## config.mk

```make
export PLATFORM = ihp-sg13g2
export DESIGN_NAME = hazard_ctrl_unit
export DESIGN_NICKNAME = d
export VERILOG_FILES = /design/src/rtl/hazard_ctrl_unit.sv
export SDC_FILE = /design/constraint.sdc
export NUM_CORES = 1
export LEC_CHECK = 0
export ABC_CLOCK_PERIOD_IN_PS = 1500
export BUFFER_PORTS_ARGS = -buffer_cell sg13g2_buf_2
export CAP_MARGIN = 20
export CORE_ASPECT_RATIO = 1.5
export CORE_UTILIZATION = 50
export CTS_CLUSTER_SIZE = 5
export DETAILED_ROUTE_END_ITERATION = 8
export GPL_ROUTABILITY_DRIVEN = 0
export PLACE_DENSITY = 0.75
export SLEW_MARGIN = 5
export SYNTH_ARGS = -nofsm -noshare
export SYNTH_HDL_FRONTEND = slang
export SYNTH_SLANG_ARGS = --single-unit
```

## constraint.sdc

```tcl
create_clock -name clk -period 1.5 [get_ports clk]
set_input_delay 0.075 -clock clk [delete_from_list [all_inputs] [get_ports clk]]
set_output_delay 0.075 -clock clk [all_outputs]
set_load 0.05 [all_outputs]
```

## src/rtl/hazard_ctrl_unit.sv

```systemverilog
// hazard_ctrl_unit
//   Pipeline hazard controller. It drives per-stage stall/flush strobes for the
//   PC, IF, sub-IF, ID, EX, MEM and sub-MEM registers. It handles load-use
//   hazards, taken-branch redirects and instruction/data memory wait states.
//   The strobes are combinational from the current state and inputs. The FSM
//   state, the wait/redirect counters, the saturating stall counter and the
//   sticky data-memory timeout flag are registered.
// Ports
//   clk, rst                 : clock, synchronous active-high reset
//   id_rs1/rs2, id_uses_*    : ID-stage source operands and their use flags
//   ex_rd, ex_is_load        : EX-stage destination and load flag
//   ex_branch_taken          : EX resolved a taken branch/jump
//   imem_ready               : instruction fetch data valid this cycle
//   dmem_req, dmem_ready     : MEM-stage data access and its completion
//   stall_*, flush_*         : per-stage hold / bubble strobes
//   state_o                  : 0 RUN, 1 DMEM_WAIT, 2 IMEM_WAIT, 3 REDIRECT
//   stall_cnt                : saturating count of cycles with stall_pc=1
//   dmem_timeout             : sticky data-memory timeout error
module hazard_ctrl_unit #(
   parameter int REDIRECT_LEN = 1,
   parameter int DMEM_TIMEOUT = 255,
   parameter int CNT_W        = 16
) (
   input  logic             clk,
   input  logic             rst,
   input  logic [4:0]       id_rs1,
   input  logic [4:0]       id_rs2,
   input  logic             id_uses_rs1,
   input  logic             id_uses_rs2,
   input  logic [4:0]       ex_rd,
   input  logic             ex_is_load,
   input  logic             ex_branch_taken,
   input  logic             imem_ready,
   input  logic             dmem_req,
   input  logic             dmem_ready,
   output logic             stall_pc,
   output logic             stall_if,
   output logic             stall_sub_if,
   output logic             stall_id,
   output logic             stall_ex,
   output logic             stall_mem,
   output logic             flush_if,
   output logic             flush_id,
   output logic             flush_ex,
   output logic             flush_mem,
   output logic             flush_sub_mem,
   output logic [1:0]       state_o,
   output logic [CNT_W-1:0] stall_cnt,
   output logic             dmem_timeout
);

   localparam logic [1:0] S_RUN   = 2'd0;
   localparam logic [1:0] S_DMEM  = 2'd1;
   localparam logic [1:0] S_IMEM  = 2'd2;
   localparam logic [1:0] S_REDIR = 2'd3;

   logic [1:0]       state_q, state_d;
   logic [3:0]       redir_cnt_q, redir_cnt_d;
   logic [15:0]      wait_cnt_q, wait_cnt_d;
   logic             timeout_q, timeout_d;
   logic [CNT_W-1:0] stall_cnt_q, stall_cnt_d;

   logic load_use;
   logic dstall;
   logic timeout_hit;
   logic full_stall;

   assign load_use = ex_is_load & (ex_rd != 5'd0) &
                     ((id_uses_rs1 & (id_rs1 == ex_rd)) |
                      (id_uses_rs2 & (id_rs2 == ex_rd)));
   assign dstall   = dmem_req & ~dmem_ready;

   // The wait counter already holds the number of stalled cycles served, so
   // reaching the limit with the access still pending aborts this cycle.
   assign timeout_hit = (state_q == S_DMEM) & dstall &
                        (wait_cnt_q >= 16'(DMEM_TIMEOUT));
   assign full_stall  = dstall & ~timeout_hit;

   // State register
   always_ff @(posedge clk) begin
      if (rst) begin
         state_q     <= S_RUN;
         redir_cnt_q <= 4'd0;
         wait_cnt_q  <= 16'd0;
         timeout_q   <= 1'b0;
         stall_cnt_q <= '0;
      end else begin
         state_q     <= state_d;
         redir_cnt_q <= redir_cnt_d;
         wait_cnt_q  <= wait_cnt_d;
         timeout_q   <= timeout_d;
         stall_cnt_q <= stall_cnt_d;
      end
   end

   // Next-state and counter logic
   always_comb begin
      state_d     = state_q;
      redir_cnt_d = redir_cnt_q;
      wait_cnt_d  = wait_cnt_q;
      timeout_d   = timeout_q;
      if (full_stall) begin
         state_d     = S_DMEM;
         redir_cnt_d = 4'd0;
         wait_cnt_d  = (state_q == S_DMEM) ? wait_cnt_q + 16'd1 : 16'd1;
      end else begin
         case (state_q)
            S_DMEM: begin
               // Either the access completed or it timed out; a branch seen
               // here is picked up again once back in RUN.
               state_d    = S_RUN;
               wait_cnt_d = 16'd0;
               if (timeout_hit) timeout_d = 1'b1;
            end
            S_RUN, S_IMEM: begin
               if (ex_branch_taken) begin
                  state_d     = S_REDIR;
                  redir_cnt_d = 4'(REDIRECT_LEN);
               end else if ((state_q == S_RUN) && load_use) begin
                  state_d = S_RUN;
               end else if (!imem_ready) begin
                  state_d = S_IMEM;
               end else begin
                  state_d = S_RUN;
               end
            end
            default: begin // S_REDIR
               if (ex_branch_taken) begin
                  redir_cnt_d = 4'(REDIRECT_LEN);
               end else begin
                  redir_cnt_d = (redir_cnt_q == 4'd0) ? 4'd0 : redir_cnt_q - 4'd1;
                  if (redir_cnt_q <= 4'd1) state_d = S_RUN;
               end
            end
         endcase
      end

      stall_cnt_d = stall_cnt_q;
      if (stall_pc && (stall_cnt_q != {CNT_W{1'b1}}))
         stall_cnt_d = stall_cnt_q + {{(CNT_W-1){1'b0}}, 1'b1};
   end

   // Output logic
   always_comb begin
      stall_pc      = 1'b0;
      stall_if      = 1'b0;
      stall_sub_if  = 1'b0;
      stall_id      = 1'b0;
      stall_ex      = 1'b0;
      stall_mem     = 1'b0;
      flush_if      = 1'b0;
      flush_id      = 1'b0;
      flush_ex      = 1'b0;
      flush_mem     = 1'b0;
      flush_sub_mem = 1'b0;
      if (rst) begin
         // Bubble every stage while reset is held.
         flush_if      = 1'b1;
         flush_id      = 1'b1;
         flush_ex      = 1'b1;
         flush_mem     = 1'b1;
         flush_sub_mem = 1'b1;
      end else if (full_stall) begin
         stall_pc      = 1'b1;
         stall_if      = 1'b1;
         stall_sub_if  = 1'b1;
         stall_id      = 1'b1;
         stall_ex      = 1'b1;
         stall_mem     = 1'b1;
         flush_sub_mem = 1'b1;
      end else begin
         case (state_q)
            S_DMEM: begin
               if (timeout_hit) flush_mem = 1'b1;
            end
            S_RUN, S_IMEM: begin
               if (ex_branch_taken) begin
                  flush_if = 1'b1;
                  flush_id = 1'b1;
               end else if ((state_q == S_RUN) && load_use) begin
                  stall_pc     = 1'b1;
                  stall_if     = 1'b1;
                  stall_sub_if = 1'b1;
                  stall_id     = 1'b1;
                  flush_ex     = 1'b1;
               end else if (!imem_ready) begin
                  stall_pc     = 1'b1;
                  stall_sub_if = 1'b1;
                  flush_if     = 1'b1;
               end
            end
            default: begin // S_REDIR
               flush_if = 1'b1;
               if (ex_branch_taken) flush_id = 1'b1;
            end
         endcase
      end
   end

   assign state_o      = state_q;
   assign stall_cnt    = stall_cnt_q;
   assign dmem_timeout = timeout_q;

endmodule

```

; After elaboration in Yosys (flattened, before gate mapping)
; Cells that the tools add are included.
[word_totals]
reg_bits = 39
input_bits = 24
output_inout_bits = 30
[classes]
n_addsub = 3
magnitude_cmp = 2
n_eq_ne = 8
muxes = 43
n_bitwise = 13
n_reduce_logical = 14
[ops]
columns = cell, count
row1 = 2-to-1 mux 16 bit, 3
row2 = adder 16 x 1 -> 16 bit (second input constant), 2
row3 = 2-to-1 mux 1 bit, 29
row4 = >= comparator 16 x 8 -> 1 bit (second input constant), 1
row5 = inequality test 16 bit (second input constant), 1
row6 = 2-to-1 mux 4 bit, 3
row7 = equality test 5 bit, 2
row8 = 2-to-1 mux 2 bit, 5
row9 = bitwise AND 1 bit, 8
row10 = case mux 4 bit (2 select lines), 1
row11 = AND reduction 2 bit, 3
row12 = nonzero test 5 bit, 1
row13 = less-or-equal comparator 4 x 1 -> 1 bit (second input constant), 1
row14 = logical NOT 4 bit, 1
row15 = inequality test 4 x 1 -> 1 bit (second input constant), 1
row16 = NOT 1 bit, 4
row17 = case mux 2 bit (2 select lines), 1
row18 = nonzero test 4 bit, 1
row19 = OR reduction 2 bit, 2
row20 = subtractor 4 x 1 -> 4 bit (second input constant), 1
row21 = inequality test 3 x 1 -> 1 bit (second input constant), 1
row22 = AND reduction 3 bit, 1
row23 = nonzero test 3 bit, 1
row24 = equality test 2 x 1 -> 1 bit (second input constant), 1
row25 = 7 further kinds, 8

; Logic depth before layout (Yosys ltp)
; Gate-level depths: netlist (run 1).
[logic_depth]
ltp_word = 11
mapped_depth = 9
depth_no_buf = 6

; Worst setup path before layout (run 1)
; No wires, ideal clock.
[synth_path]
path_kind = reg2out
startpoint = reg state_q[1], in the netlist state_o[1]
endpoint = out stall_if
arrival_time_ps = 1444
t_required_ps = 1425
slack_ps = -19
path_stages_with_launch = 8
n_path_buf = 2
cell_sequence = dfrbpq_1 -> buf_2 -> nor3_1 -> nand2b_1 -> nor2_1 -> nand2b_1 -> a21oi_1 -> buf_1
[synth_via]
elab_chain_cells = 7
elab_cells_between_ends = 14
cone_classes = 2 x eq/ne / 5 x mux / 4 x bitwise / 3 x reduce/logical
[synth_rtl]
columns = element, line_no
row1 = "start, declared", 57  ; logic [1:0] state_q, state_d;
row2 = "start signal, assigned", 88  ; state_q <= state_d;
row3 = equality test 2 x 1 -> 1 bit or logical NOT 2 bit (tied branches), n/a
row4 = bitwise AND 1 bit or logical AND 1 bit (tied branches), "75, 180"
row5 = bitwise AND 1 bit or 2-to-1 mux 1 bit (tied branches), n/a
row6 = NOT 1 bit or 2-to-1 mux 1 bit (tied branches), n/a
row7 = bitwise AND 1 bit or 2-to-1 mux 1 bit (tied branches), n/a
row8 = 2-to-1 mux 1 bit (*) (2 in series), n/a
row9 = "end, declared", 37  ; output logic stall_if,
; Mark *: on every way between the ends. The rest lies on a longest branch, timed or not.

; Worst setup path in the final report (run 1)
[layout_path]
startpoint = reg state_q[0], in the netlist state_o[0]
endpoint = reg stall_cnt_q[7], in the netlist stall_cnt[7]
[layout_via]
elab_chain_cells = 8
elab_cells_between_ends = 15
cone_classes = 2 x eq/ne / 5 x mux / 4 x bitwise / 4 x reduce/logical
[layout_rtl]
columns = element, line_no
row1 = equality test 2 x 1 -> 1 bit or logical NOT 2 bit (tied branches), "75, 172, 180"
row2 = bitwise AND 1 bit or logical AND 1 bit (tied branches), "75, 180"
row3 = bitwise AND 1 bit or 2-to-1 mux 1 bit (tied branches), "75, 180"
row4 = NOT 1 bit or 2-to-1 mux 1 bit (tied branches), "77, 177"
row5 = bitwise AND 1 bit or 2-to-1 mux 1 bit (tied branches), "77, 172"
row6 = 2-to-1 mux 1 bit (*), 163  ; end else if (full_stall) begin
row7 = 2-to-1 mux 1 bit (*), 156  ; if (rst) begin
row8 = logical AND 1 bit (*), 139  ; if (stall_pc && (stall_cnt_q != {CNT_W{1'b1}}))
row9 = "end signal, assigned", 92  ; stall_cnt_q <= stall_cnt_d;
row10 = "end, declared", 61  ; logic [CNT_W-1:0] stall_cnt_q, stall_cnt_d;
; Marked as above.
; A chain may end at the register's enable or synchronous reset.

==> flow_summary_export.csv, run 1 <==
group,metric,value,unit
cells_and_area,utilization,0.651,
placed_design,portBuffers,53,
worst_hold_path,hp-class,"primary input to flip-flop",
cells_and_area,fin_cells,360,
setup_path,required,1.59,ns
setup_path,end_kind,"flip-flop",
clocking,numCtsBuffers,9,
detailed_routing,wl_metal2,4500,µm
clocking,htree_levels,3,
sta,finClkSkew,0.00229,ns
cells_and_area,multi_input_area,1920,µm²
detailed_routing,first_pass_iters,4,
logic_synthesis,synthSimpleGateAreaFrac,0.286,
detailed_routing,postRouteAntennaNets,0,
logic_synthesis,ys_seq_area_frac,0.415,
setup_path,crit_type,"flip-flop to flip-flop",
sta,max_slew_margin,0.907,
setup_path,cp_slowest_stage_delay,0.23,ns
cells_and_area,final_area,4620,µm²
detailed_routing,dr_wl_metal3,3020,µm
logic_synthesis,syn_avg_cell_area,14.6,µm²
clocking,max-clock-path-buffers,2,
logic_synthesis,synthMuxAreaShare,0.00496,
global_routing,grt_use_total,0.0755,
sta,max_freq,705,MHz
sta,min_period_over_period,0.946,
floorplan,die-area,14700,µm²
logic_synthesis,synth_commonest_cells,"dfrbpq_1 (31), nor2_1 (22), a21oi_1 (20)",
detailed_routing,dr_wl_metal4,223,µm
cells_and_area,area_growth,26.3,%
floorplan,top_level_ports,54,
power,ir_drop,3.48,mV
power,p_leak,169,nW
clocking,tritoncts,"built",
clocking,clk_pin_slew,0.04,ns
cells_and_area,finalNetCount,385,
placed_design,placed_cells,341,
logic_synthesis,ys_warn_count,1,
global_routing,grt_antenna_before_repair,0,
logic_synthesis,synth_comb_area_leader,"simple AND/OR/NAND/NOR gates",
floorplan,placementRows,27,
cells_and_area,nFillCells,404,
sta,fin_hold_ws,0.0359,ns
placed_design,dpl.hpwl,6150,µm
cells_and_area,insertedDiodeCount,0,
clocking,clock-sinks,31,
floorplan,nWellTaps,0,
sta,worst_slew_pin_slew,0.232,ns
sta,maxSlewViolCount,0,
logic_synthesis,synth_compound_area_frac,0.190,
setup_path,crit_path_start_kind,"flip-flop",
setup_path,cp.buffers_inverters,3,
logic_synthesis,synth-xor-area-share,0.0396,
floorplan,die_y,140,µm
floorplan,core,7100,µm²
floorplan,die_w,105,µm
setup_path,cp_top_family,"simple AND/OR/NAND/NOR gates",
power,p_per_area,379,nW/µm²
detailed_routing,vias,2037,
sta,setup_ws,0.0813,ns
sta,rsz0062_at_grt,"true",
sta,drv_fanout,0,
setup_path,worstPathArrival,1.51,ns
clocking,clock_latency,0.22,ns
logic_synthesis,synthFlopType,"dfrbpq_1",
logic_synthesis,synth.top_cell.area_share,0.415,
placed_design,placedInstanceArea,4410,µm²
clocking,cts_root_buffer,"buf_4",
global_routing,grt_max_degree,9,
logic_synthesis,synth_cells,251,
setup_path,crit_chain,"nor3_1 > nand3b_1 > o21ai_1 > buf_1 > buf_1 > buf_1 > nand3_1 > a21oi_2",
setup_path,slowest_stage,"dfrbpq_1",
sta,hold_viol_final,0,
global_routing,grt_pass1_vias,1945,
placed_design,pre_cts_slack,0.0512,ns
logic_synthesis,synth.lib_cells_used.distinct,32,
global_routing,grt_overflow_total,0,
sta,setup_violations,0,
detailed_routing,totalWireLength,7740,µm
logic_synthesis,yosysMostFrequentCell,"dfrbpq_1",
logic_synthesis,synth_top_cell_by_area,"dfrbpq_1",
clocking,cts_hold_buf,0,
floorplan,start_util,0.515,
job,cap_violations,0,
detailed_routing,via_per_inst,5.66,
cells_and_area,seqCellArea,1520,µm²
logic_synthesis,syn_area,3660,µm²
detailed_routing,avgRoutedWirePerCell,21.5,µm
cells_and_area,drive_gt1_frac,0.228,
detailed_routing,drc,0,
detailed_routing,drt_iter0_drc,167,
outcome,status,"completed",
setup_path,cp_max_fo,8,
logic_synthesis,ys_ff_latch,31,
global_routing,grt_pass1_wl,12300,µm
sta,fin_crit,1.42,ns
setup_path,cpMostUsedCell,"buf_1",
logic_synthesis,netlist_top_cells_area,"dfrbpq_1 (41%), a21oi_1 (5.0%), a21o_1 (4.9%)",
## cell families (layout without fill, tap and decap cells)
logic type	count (synthesis)	after routing
other	1	31
xor gates and xnor gates	10	10
AOI/OAI and AO/OA	65	65
muxes	1	1
buffers and inverters	34	113
DFF	31	31
and+or+nand+nor	109	109
## placed cells by master, fill, tap and decap left out, types with 2 or more instances in the layout
| cell | synthesis | final |
|---|---|---|
| buf_2 | 4 | 55 |
| tiehi | 1 | 31 |
| buf_1 | 11 | 29 |
| dfrbpq_1 | 31 | 28 |
| nor2_1 | 22 | 22 |
| inv_1 | 18 | 19 |
| a21oi_1 | 20 | 19 |
| o21ai_1 | 18 | 18 |
| nand3_1 | 17 | 17 |
| a21o_1 | 14 | 14 |
| nor3_1 | 11 | 11 |
| buf_4 | 1 | 10 |
| nand2_1 | 9 | 9 |
| a21oi_2 | 8 | 9 |
| xor2_1 | 8 | 8 |
| nand4_1 | 7 | 7 |
| nor2b_1 | 6 | 6 |
| nor4_1 | 6 | 6 |
| and4_1 | 5 | 5 |
| and2_1 | 5 | 5 |
| nand3b_1 | 5 | 5 |
| a22oi_1 | 4 | 4 |
| nand2b_1 | 5 | 4 |
| and3_1 | 3 | 3 |
| or2_1 | 3 | 3 |
| dfrbpq_2 | 0 | 3 |
| xnor2_1 | 2 | 2 |
| nor4_2 | 2 | 2 |
## routing by layer
layer   up-vias  part of all wire  track usage
Metal4        0             0.029            0
Metal5        -                 0            0
Metal1     1096                 -            -
Metal2      888              0.58        0.213
Metal3       53              0.39        0.102
## final timing paths
path,start,to,slack [ns],cells past startpoint
setup reg to reg,state_o[0]$_SDFFE_PP0P_,stall_cnt[7]$_SDFFE_PP0P_,0.08,8
hold reg to reg,dmem_timeout$_SDFFE_PP0P_,dmem_timeout$_SDFFE_PP0P_,0.31,2
hold / removal,rst,stall_cnt[0]$_SDFFE_PP0P_,0.04,2
setup / recovery,state_o[0]$_SDFFE_PP0P_,stall_cnt[7]$_SDFFE_PP0P_,0.08,8
## cell type report
cell class | count | share of cell area
flip-flops and latches | 31 | 0.330
multi-input cells | 185 | 0.415
inverters | 18 | 0.0212
clock buffers | 9 | 0.0282
clock inverters | 1 | 0.00118
repair buffers | 85 | 0.157
tie cells | 31 | 0.0486
## power by group
| group | switching, mW | total [mW] | internal, mW |
|---|---|---|---|
| clock network | 0.186 | 0.406 | 0.221 |
| logic | 0.133 | 0.208 | 0.0754 |
| registers | 0.00852 | 1.14 | 1.13 |
| total | 0.327 | 1.75 | 1.43 |
## flip-flops by register name, indices dropped and copies added, names as in the netlist
signal,count
wait_cnt_q,8
stall_cnt,16
state_o,2
dmem_timeout,1
redir_cnt_q,4
## per-stage QoR
stage | TNS, ns | power (mW)
final | 0 | 1.75
after global routing | -0.196 | 1.82
after CTS | 0 | 1.76
after detailed placement | 0 | 1.35
after global placement | 0 | 1.35
after floorplan | 0 | 1.28
## worst register-to-register path, stage by stage (launching register included)
cell	delay, ns
dfrbpq_1	0.23
nor3_1	0.20
nand3b_1	0.13
o21ai_1	0.18
buf_1	0.11
buf_1	0.14
buf_1	0.12
nand3_1	0.10
a21oi_2	0.08
## what timing repair did
item                                    4_1_cts  5_1_grt
gates resized for setup                       0        6
endpoints found under the setup margin        1       11
pin swaps                                     0        3
setup buffers                                 1        8
(Power assumes the default switching activity.)
==> run 2, diff against run 1 <==
--- a/constraint.sdc
+++ b/constraint.sdc
@@ -3,2 +3,2 @@
 set_output_delay 0.075 -clock clk [all_outputs]
-set_load 0.05 [all_outputs]
+set_load 0.1 [all_outputs]
==> flow_summary_export.csv, run 2 (synthesized netlist as in run 1, its figures left out) <==
group,metric,value,unit
floorplan,die_y,140,µm
worst_hold_path,hp-class,"primary input to flip-flop",
clocking,max-clock-path-buffers,2,
sta,maxSlewViolCount,0,
cells_and_area,fin_cells,361,
detailed_routing,wl_metal2,4980,µm
floorplan,top_level_ports,54,
floorplan,die_w,105,µm
setup_path,reg2reg_to,"stall_cnt[3]$_SDFFE_PP0P_",
placed_design,pre_cts_slack,0.0681,ns
setup_path,cp_top_family,"simple AND/OR/NAND/NOR gates",
power,power,1.88,mW
outcome,status,"completed",
cells_and_area,area_growth,30.9,%
cells_and_area,final_common_cell,"buf_2",
clocking,cts_hold_buf,0,
sta,max_freq,718,MHz
setup_path,cp_max_fo,8,
worst_hold_path,hp-start,"imem_ready",
power,p_per_area,393,nW/µm²
detailed_routing,avgRoutedWirePerCell,22.0,µm
sta,max_slew_margin,0.900,
sta,worst_slew_pin_slew,0.252,ns
placed_design,portBuffers,53,
detailed_routing,via_per_inst,5.68,
floorplan,die-area,14700,µm²
cells_and_area,multi_input_area,1920,µm²
sta,finClkSkew,0.00830,ns
global_routing,grt_max_degree,9,
cells_and_area,nFillCells,387,
setup_path,crit_chain,"and4_1 > nand4_1 > a22oi_1 > o21ai_1 > buf_4 > buf_8 > buf_16",
floorplan,nWellTaps,0,
worst_hold_path,hold_path_end,"state_o[1]$_SDFFE_PP0P_",
setup_path,worst_r2r_path_depth,6,
cells_and_area,final_cell_mix,"buf_2 (49), buf_1 (31), tiehi (31)",
placed_design,dpl.hpwl,6210,µm
clocking,clk_pin_slew,0.04,ns
floorplan,placementRows,27,
setup_path,slowest_stage,"dfrbpq_2",
detailed_routing,dr_wl_metal3,2660,µm
clocking,tritoncts,"built",
detailed_routing,postRouteAntennaNets,0,
clocking,htree_levels,3,
cells_and_area,largest_reg_flops,16,
detailed_routing,totalWireLength,7930,µm
setup_path,crit_path_start_kind,"flip-flop",
detailed_routing,dr_wl_metal4,290,µm
power,p_leak,164,nW
setup_path,r2r-start,"stall_cnt[12]$_SDFFE_PP0P_",
sta,finalSetupTns,0,ns
detailed_routing,drt_iter0_drc,116,
worst_hold_path,holdPathStages,3,
cells_and_area,finalNetCount,381,
setup_path,cp.buffers_inverters,3,
floorplan,core,7100,µm²
power,ir_drop,5.09,mV
global_routing,grt_use_total,0.0769,
clocking,clock-sinks,31,
setup_path,worstPathArrival,1.32,ns
sta,fin_hold_ws,0.123,ns
global_routing,grt_pass1_wl,12200,µm
sta,min_period_over_period,0.929,
clocking,cts_root_buffer,"buf_4",
clocking,numCtsBuffers,9,
detailed_routing,vias,2052,
sta,setup_ws,0.107,ns
placed_design,placed_cells,339,
sta,fin_crit,1.39,ns
detailed_routing,first_pass_iters,4,
cells_and_area,seqCellArea,1550,µm²
sta,setup_violations,0,
global_routing,grt_antenna_before_repair,0,
sta,hold_viol_final,0,
global_routing,grt_pass1_vias,1950,
clocking,clock_latency,0.23,ns
cells_and_area,drive_gt1_frac,0.274,
cells_and_area,insertedDiodeCount,0,
setup_path,required,1.42,ns
sta,drv_fanout,0,
floorplan,start_util,0.515,
global_routing,grt_overflow_total,0,
detailed_routing,drc,0,
setup_path,end_kind,"output pin",
setup_path,cp_slowest_stage_delay,0.21,ns
job,cap_violations,0,
setup_path,crit_type,"flip-flop to output pin",
setup_path,r2r_slack,0.11,ns
[run 2: cell count changes in the layout (fill, tap and decap cells not counted), sizes merged]
cell / before / now
buf: 94 / 95
[run 2: cell type report]
| cell class | count | area share |
|---|---|---|
| Multi-Input combinational cell | 185 | 0.401 |
| Sequential cell | 31 | 0.324 |
| Timing Repair Buffer | 81 | 0.171 |
| Tie cell | 31 | 0.0469 |
| Clock buffer | 14 | 0.0348 |
| Inverter | 18 | 0.0204 |
| Clock inverter | 1 | 0.00114 |
[run 2: what timing repair did]
item,in CTS,in global routing
setup buffers,0,7
gates resized for setup,0,8
endpoints found under the setup margin,0,9
endpoints found under the hold margin,0,0
[run 2: where the power goes]
| part | total, mW | switching, mW | internal [mW] |
|---|---|---|---|
| Combinational | 0.267 | 0.175 | 0.0918 |
| Clock | 0.472 | 0.213 | 0.258 |
| Sequential | 1.14 | 0.00938 | 1.13 |
[run 2: worst max path at each step]
stage                                            end  slack, ns                        from  cells past startpoint
after floorplan              state_o[1]$_SDFFE_PP0P_      -0.20     state_o[0]$_SDFFE_PP0P_                      6
after global placement    stall_cnt[11]$_SDFFE_PP0P_       0.12   stall_cnt[2]$_SDFFE_PP0P_                      6
after detailed placement  stall_cnt[11]$_SDFFE_PP0P_       0.07   stall_cnt[2]$_SDFFE_PP0P_                      6
after CTS                               stall_sub_if       0.05  wait_cnt_q[6]$_SDFFE_PP0P_                      7
after global routing                    stall_sub_if     -0.003  wait_cnt_q[4]$_SDFFE_PP0P_                      7
final                                   stall_sub_if       0.11  wait_cnt_q[4]$_SDFFE_PP0P_                      7
[run 2: metal layers]
metal	GRT usage	share of wire
Metal5	0	0
Metal3	0.0948	0.34
Metal2	0.228	0.63
Metal4	0.000652	0.037
[run 2: worst reg2reg max path: cells and delay by family, from the launching register on]
kind,cells,stage delay [ns]
flip-flops,1,0.21
AO/OA/AOI/OAI,2,0.16
AND/OR/NAND/NOR,4,0.89
[run 2: stage by stage]
step	area [µm²]	util
floorplan	3940	-
global placement	4540	0.640
detailed placement	4540	0.640
CTS	4720	0.664
global route	4790	0.675
finish	4790	0.675
